<file path="config.mk">
export PLATFORM = asap7
export DESIGN_NAME = rgb888_to_rgb332_quantizer
export DESIGN_NICKNAME = d
export VERILOG_FILES = /design/src/rtl/rgb888_to_rgb332_quantizer.sv
export SDC_FILE = /design/constraint.sdc
export NUM_CORES = 1
export LEC_CHECK = 0
export ABC_AREA = 1
export BUFFER_PORTS_ARGS = -buffer_cell BUFx2_ASAP7_75t_R
export CORE_UTILIZATION = 60
export CORNER = BC
export DETAILED_ROUTE_END_ITERATION = 8
export PLACE_DENSITY = 0.82
export SYNTH_ARGS = -nofsm -noshare
export SYNTH_HDL_FRONTEND = slang
export SYNTH_SLANG_ARGS = --single-unit
</file>
<file path="constraint.sdc">
# times in ps, capacitances in fF
create_clock -name clk -period 395 [get_ports clk]
set_input_delay 39.5 -clock clk [delete_from_list [all_inputs] [get_ports clk]]
set_output_delay 39.5 -clock clk [all_outputs]
set_load 0.5 [all_outputs]
</file>
<file path="src/rtl/rgb888_to_rgb332_quantizer.sv">
// rgb888_to_rgb332_quantizer
// Streaming RGB888 -> RGB332 converter with pixel position tracking and
// line/frame boundary tags. Output packing: [7:6]=blue, [5:3]=green, [2:0]=red.
// Two register stages: stage 1 holds the raw pixel and its tags, stage 2 holds
// the quantized word. Both stages advance together on en = !m_valid || m_ready.
// Optional ordered (4x4 Bayer) dithering is enabled by defining RGB332_DITHER_EN;
// without it the rounding offset is a constant 128 and no dither logic exists.
module rgb888_to_rgb332_quantizer #(
  parameter int H_ACTIVE = 600,
  parameter int V_ACTIVE = 450
) (
  input  logic        clk,
  input  logic        rst_n,
  input  logic        s_valid,
  output logic        s_ready,
  input  logic        s_sof,
  input  logic [23:0] s_rgb,
  output logic        m_valid,
  input  logic        m_ready,
  output logic [7:0]  m_rgb,
  output logic        m_sof,
  output logic        m_eol,
  output logic        m_eof
);

  // Counters are at least 2 bits wide so the dither index bits always exist.
  localparam int XW = (H_ACTIVE > 4) ? $clog2(H_ACTIVE) : 2;
  localparam int YW = (V_ACTIVE > 4) ? $clog2(V_ACTIVE) : 2;
  localparam logic [XW-1:0] X_LAST = XW'(H_ACTIVE - 1);
  localparam logic [YW-1:0] Y_LAST = YW'(V_ACTIVE - 1);

  logic          en;
  logic          accept;
  logic [XW-1:0] x;
  logic [YW-1:0] y;
  logic [XW-1:0] pix_x;
  logic [YW-1:0] pix_y;
  logic [XW-1:0] next_x;
  logic [YW-1:0] next_y;
  logic          pix_eol;
  logic          pix_ylast;

  logic          s1_valid;
  logic [23:0]   s1_rgb;
  logic          s1_sof;
  logic          s1_eol;
  logic          s1_eof;

  logic [7:0]    t;
  logic [2:0]    q_r;
  logic [2:0]    q_g;
  logic [1:0]    q_b;

  // No skid buffer: the input is ready exactly when the pipeline can advance.
  assign en      = !m_valid || m_ready;
  assign s_ready = en;
  assign accept  = s_valid && en;

  // Position of the pixel being presented and the position that follows it;
  // an accepted s_sof forces the pixel to (0,0) regardless of the counters.
  always_comb begin
    pix_x     = s_sof ? '0 : x;
    pix_y     = s_sof ? '0 : y;
    pix_eol   = (pix_x == X_LAST);
    pix_ylast = (pix_y == Y_LAST);
    next_x    = pix_x + XW'(1);
    next_y    = pix_y;
    if (pix_eol) begin
      next_x = '0;
      next_y = pix_ylast ? '0 : (pix_y + YW'(1));
    end
  end

  // Position counters move only when a pixel is actually accepted.
  always_ff @(posedge clk) begin
    if (!rst_n) begin
      x <= '0;
      y <= '0;
    end else if (accept) begin
      x <= next_x;
      y <= next_y;
    end
  end

`ifdef RGB332_DITHER_EN
  logic [1:0] s1_px;
  logic [1:0] s1_py;
  logic [3:0] bayer;

  // Stage 1 dither index: low two bits of the pixel's tagged position.
  always_ff @(posedge clk) begin
    if (!rst_n) begin
      s1_px <= '0;
      s1_py <= '0;
    end else if (en) begin
      s1_px <= pix_x[1:0];
      s1_py <= pix_y[1:0];
    end
  end

  // 4x4 Bayer matrix lookup; offset t = bayer*16 + 8 spans 8..248.
  always_comb begin
    bayer = 4'd0;
    case ({s1_py, s1_px})
      4'h0: bayer = 4'd0;
      4'h1: bayer = 4'd8;
      4'h2: bayer = 4'd2;
      4'h3: bayer = 4'd10;
      4'h4: bayer = 4'd12;
      4'h5: bayer = 4'd4;
      4'h6: bayer = 4'd14;
      4'h7: bayer = 4'd6;
      4'h8: bayer = 4'd3;
      4'h9: bayer = 4'd11;
      4'hA: bayer = 4'd1;
      4'hB: bayer = 4'd9;
      4'hC: bayer = 4'd15;
      4'hD: bayer = 4'd7;
      4'hE: bayer = 4'd13;
      default: bayer = 4'd5;
    endcase
    t = {bayer, 4'b1000};
  end
`else
  assign t = 8'd128;
`endif

  // Stage 1: capture pixel and the boundary tags of its own position.
  always_ff @(posedge clk) begin
    if (!rst_n) begin
      s1_valid <= 1'b0;
      s1_rgb   <= '0;
      s1_sof   <= 1'b0;
      s1_eol   <= 1'b0;
      s1_eof   <= 1'b0;
    end else if (en) begin
      s1_valid <= s_valid;
      s1_rgb   <= s_rgb;
      s1_sof   <= (pix_x == '0) && (pix_y == '0);
      s1_eol   <= pix_eol;
      s1_eof   <= pix_eol && pix_ylast;
    end
  end

  // Rounded scaling q = (v*N + t) >> 8; sums never exceed 11 (R,G) / 10 (B) bits.
  assign q_r = 3'(({3'b000, s1_rgb[23:16]} * 11'd7 + {3'b000, t}) >> 8);
  assign q_g = 3'(({3'b000, s1_rgb[15:8]}  * 11'd7 + {3'b000, t}) >> 8);
  assign q_b = 2'(({2'b00,  s1_rgb[7:0]}   * 10'd3 + {2'b00,  t}) >> 8);

  // Stage 2: quantized output word; tags are only asserted on valid pixels.
  always_ff @(posedge clk) begin
    if (!rst_n) begin
      m_valid <= 1'b0;
      m_rgb   <= '0;
      m_sof   <= 1'b0;
      m_eol   <= 1'b0;
      m_eof   <= 1'b0;
    end else if (en) begin
      m_valid <= s1_valid;
      m_rgb   <= {q_b, q_g, q_r};
      m_sof   <= s1_valid && s1_sof;
      m_eol   <= s1_valid && s1_eol;
      m_eof   <= s1_valid && s1_eof;
    end
  end

endmodule

</file>
==> reports/metrics.cfg, run 1 <==
[logic_synthesis]
syn-num-nets=504
synth_warnings=1
synth.top_cell.area_share=0.3038
syn_area_um2=56.63
synth_top_area_cell=DFFHQNx1
ys_types=41
synth_area_leaders=DFFHQNx1, OA21x2, NOR2x1, INVx1, NAND2x1
syn_inst=468
synth_area_per_cell_um2=0.1210
yosysSeqAreaShare=0.3038
ys_seq_elements=59

[die]
floorplan.die_area_um2=137.2
num_rows=35
die_h_um=11.71
die_w_um=11.71
start_util=0.6200
io_pins=42
core-area_um2=91.34

[job]
cap_violations=0

[placed_design]
place_area_um2=60.06
numPortBuffers=41
pre_cts_slack_ps=122.8
hpwl_um=683.5
place_congestion=0.5070

[sta]
fin_ws_ps=122.3
setup_viol=0
maxSlewHeadroom=0.6257
fin_crit_sh=0.6905
hold_viol=0
layout_min_cycle_time_ps=272.7
slew_viol_final=0
finalClockSkew_ps=4.610
rsz0062_at_grt=false
fin_setup_tns_ps=0
worst_pin_slew_ps=119.8
fmax_ghz=3.667

[cts]
cts_resized=0
hold_buffers=0
clockBufferDepth=2
clock_latency_ps=47
root_buffer=BUFx2
clk_pin_slew_ps=25
cts_inserted_buffers=9
cts_setup_buffers=0
cts.sinks=59
htreeDepth=3
cts_tree=built

[layout]
final_cell_mix=INVx1, OA21x2, DFFHQNx1
drive_gt1_frac=0.3752
multi_input_area_um2=33.84
seq_area_um2=17.20
fillerInstances=505
antenna_cells=0
nets=541
final_common_cell=INVx1
final_area_um2=62.15
areaGrowthSynthToFinish_pct=9.757

[worst_setup_path]
end_kind=flop
crit_arrival_ps=310
reg2reg_slack_ps=122
timing.rr.start=s1_rgb[13]$_SDFFE_PN0P_
crit_chain=INVx1 > FAx1 > INVx1 > FAx1 > NAND2x1 > OAI21x1 > OR2x2 > AOI21x1
timing.critical_path.from=s1_rgb[13]$_SDFFE_PN0P_
slowest_delay_ps=58
slowest_stage=FAx1
r2r-end=m_rgb[3]$_SDFFE_PN0P_
reg2reg_depth=8
cp_max_fo=4
critPathKind=reg2reg
start_kind=flop
critPathRequiredTime_ps=432

[power]
power_density_nw_per_um2=9754
peakVddDrop_v=0.002919
power_frac_comb=0.230
p_leak_uw=0.03922
seqPwrFrac=0.406
internal_power_uw=437.6
pwr-share-clk=0.364
power.switching_uw=168.7
swShare=0.2782

[global_route]
grt_usage=0.08838
grt.overflow.total=0
grt_pass1_vias=3816
grt_pass1_wl_um=1606
use_m3=0.1888
top_usage_layer=M3
grt_use_m4=0.01734
grt_max_degree=46
m2_usage=0.1887

[drt]
via_per_inst=6.737
wl_um=945
wl_per_cell_um=1.632
route.vias.total=3901
drc=0
drtPass1Iterations=3
final_antenna_net_count=0
drt_iter0_drc=81

[hold_path]
hold_class=in2reg
whs_path_depth=2
holdPathEnd=s1_rgb[9]$_SDFFE_PN0P_
hold_start=s_rgb[9]

[outcome]
status=complete, no violations

==> flip-flops by register name, indices dropped and copies added, names as in the netlist <==
register  cells
m_eof         1
m_eol         1
m_rgb         8
m_sof         1
m_valid       1
s1_eof        1
s1_eol        1
s1_rgb       24
s1_sof        1
s1_valid      1
x            10
y             9
==> how the worst max path moves through the flow <==
stage,cells after the start,end
6_report,8,m_rgb[3]$_SDFFE_PN0P_
5_1_grt,8,m_rgb[3]$_SDFFE_PN0P_
4_1_cts,8,m_rgb[3]$_SDFFE_PN0P_
3_5_place_dp,8,m_rgb[3]$_SDFFE_PN0P_
3_3_place_gp,8,m_rgb[3]$_SDFFE_PN0P_
2_1_floorplan,8,m_rgb[3]$_SDFFE_PN0P_
==> synthesized netlist by cell type, drive strengths merged <==
master,number
DFFHQN,59
MAJ,1
OAI22,1
AOI21,22
OA22,1
OAI21,16
INV,82
AND4,8
OA21,67
AND3,9
AND2,20
XOR2,9
NOR3,9
OR4,2
NOR2,45
OA211,7
AOI211,1
NAND2,32
FA,7
AO32,1
AO21,29
BUF,18
XNOR2,6
AO22,2
OR2,4
OR3,2
NAND3,8
==> per-stage QoR <==
stage	hold slack, ps	util	instances	power [µW]
6_report	10.78	0.6804	579	606.3
3_3_place_gp	40.76	0.6575	564	392.8
5_1_grt	8.900	0.6804	579	622.4
4_1_cts	10.85	0.6804	579	609.1
2_1_floorplan	39.86	-	468	378.5
3_5_place_dp	41.25	0.6575	564	394.4
==> power groups by stage <==
stage	Combinational (µW)	Clock, µW	Sequential, µW
floorplan	125	0	254
global placement	138	0	255
detailed placement	140	0	255
CTS	140	223	246
global route	146	229	247
finish	140	221	246
==> kinds of logic (layout without fill, tap and decap cells) <==
family | Yosys count | in the layout | share of synthesized area
adder cells (fa/ha/maj) | 8 | 8 | 0.02755
AO/OA/AOI/OAI | 147 | 147 | 0.2732
AND/OR/NAND/NOR | 139 | 139 | 0.2541
flip-flops | 59 | 59 | 0.3038
buffers and inverters | 100 | 141 | 0.09861
XOR/XNOR | 15 | 15 | 0.04274
==> worst max-delay path, delay by kind of cell (launching register included) <==
family,cells,cell delay [ps]
AOI/OAI and AO/OA,2,19
and+or+nand+nor,2,40
adders and majority gates,2,113
DFF,1,48
buffers and inverters,2,44
==> routing by layer <==
metal | wire, µm | part of all wire
M7 | 0 | 0
M6 | 0 | 0
M5 | 32 | 0.034
M4 | 69 | 0.073
M3 | 480 | 0.51
M2 | 363 | 0.38
==> cell type report <==
cell class / instances / area share
Inverter: 82 / 0.05982
Sequential cell: 59 / 0.2768
Timing Repair Buffer: 44 / 0.05231
Clock inverter: 1 / 0.001173
Multi-Input combinational cell: 309 / 0.5445
Tap cell: 70 / 0.03284
Clock buffer: 14 / 0.03261
Power figures use the tool's default switching activity.
==> run 2: changes to the inputs <==
- clock period: 395 -> 270 ps (I/O delays scaled with it)
==> reports/metrics.cfg, run 2 (synthesis gave the netlist of run 1 again) <==
[power]
peakVddDrop_v=0.004192
internal_power_uw=634.5
total_power_uw=882.5
power_frac_comb=0.240
power_density_nw_per_um2=14100
pwr-share-clk=0.352
power.switching_uw=247.9
seqPwrFrac=0.408
swShare=0.2809
p_leak_uw=0.03946

[drt]
wl_um=954
wl_per_cell_um=1.628
route.vias.total=3890
drtPass1Iterations=2
final_antenna_net_count=0
dr_wl_m3_um=498
wl_m2_um=362
via_per_inst=6.638
drc=0
drt_iter0_drc=78
dr_wl_m4_um=63

[job]
cap_violations=0

[global_route]
grt_usage=0.09129
grt_pass1_wl_um=1657
grt_pass1_vias=3789
grt.overflow.total=0
grt_max_degree=46

[sta]
setup_viol=0
worst_pin_slew_ps=116.5
rsz0062_at_grt=false
finalClockSkew_ps=4.482
layout_min_cycle_time_ps=257.7
fmax_ghz=3.880
hold_ws_ps=3.968
fin_setup_tns_ps=0
slew_viol_final=0
hold_viol=0
fin_crit_sh=0.9545
maxSlewHeadroom=0.6361

[worst_setup_path]
reg2reg_slack_ps=12
critPathKind=reg2reg
slowest_stage=FAx1
cp_max_fo=4
crit_arrival_ps=295
critPathRequiredTime_ps=307
slowest_delay_ps=57
start_kind=flop
crit_chain=INVx1 > FAx1 > INVx1 > FAx1 > BUFx3 > BUFx3 > NAND3x1 > AOI21x1 > OAI21x1 > AOI21x1
end_kind=flop

[cts]
clk_pin_slew_ps=25
cts.sinks=59
cts_tree=built
cts_inserted_buffers=9
clockBufferDepth=2
clock_latency_ps=46
root_buffer=BUFx2
htreeDepth=3
cts_resized=0

[layout]
areaGrowthSynthToFinish_pct=10.56
largest_register_ffs=24
largest-register=s1_rgb
reg_top3=s1_rgb: 24 flops, x: 10 flops, y: 9 flops
antenna_cells=0
fin_cells=586
final_common_cell=INVx1
final_area_um2=62.61
nets=547
drive_gt1_frac=0.3837
final_cell_mix=INVx1, OA21x2, DFFHQNx1

[die]
die_h_um=11.71
num_rows=35
floorplan.die_area_um2=137.2
start_util=0.6200
io_pins=42
die_w_um=11.71
core-area_um2=91.34

[placed_design]
numPortBuffers=41
place_area_um2=60.32
place_congestion=0.5107
dp.cells=567
hpwl_um=707.6

[outcome]
status=complete, no violations

[hold_path]
hold_class=in2reg

## run 2: metrics by stage
stage,setup slack [ps],util
finish,12.28,0.6854
floorplan,14.30,-
global route,0.7935,0.6854
detailed placement,8.764,0.6603
CTS,10.48,0.6844
global placement,15.38,0.6603
## run 2: layout make-up
type | instances | area (µm²)
clock buffers | 15 | 1.983
clock inverters | 1 | 0.07290
fillers | 494 | 28.74
inverters | 82 | 3.718
multi-input cells | 309 | 33.84
flip-flops and latches | 59 | 17.20
well taps | 70 | 2.041
repair buffers | 50 | 3.747
## run 2: power groups by stage
stage,combinational [µW],clock [µW],sequential (µW)
after floorplan,182,0,371
after global placement,206,0,372
after detailed placement,208,0,373
after CTS,210,312,360
after global routing,222,323,361
final,212,311,360
## run 2: path summary, 6_finish.rpt
| check | start | end | cells after the start |
|---|---|---|---|
| max reg2reg | s1_rgb[13]$_SDFFE_PN0P_ | m_rgb[4]$_SDFFE_PN0P_ | 10 |
| min | s_rgb[2] | s1_rgb[2]$_SDFFE_PN0P_ | 3 |
| min reg2reg | x[0]$_SDFFE_PN0P_ | x[0]$_SDFFE_PN0P_ | 1 |
| max | s1_rgb[13]$_SDFFE_PN0P_ | m_rgb[4]$_SDFFE_PN0P_ | 10 |
## run 2: repair_timing
| item | CTS | global route |
|---|---|---|
| hold buffers | 2 | 0 |
| hold endpoints to repair | 2 | 0 |
| setup buffers | 0 | 1 |
| endpoints found under the setup margin | 0 | 2 |
## run 2: per-layer routing
layer,vias up,part of all wire,GRT usage
M2,2133,0.38,0.1908
M5,0,0.032,0.02587
M6,0,0,0
M7,-,0,0
M3,133,0.52,0.1978
M1,1585,-,-
M4,39,0.066,0.02704
## run 2: worst max-delay path: cells and delay by family (launching register included)
kind	cells	cell delay, ps
AOI/OAI and AO/OA	3	28
buffers and inverters	4	74
and+or+nand+nor	1	8
DFF	1	48
adders and majority gates	2	89
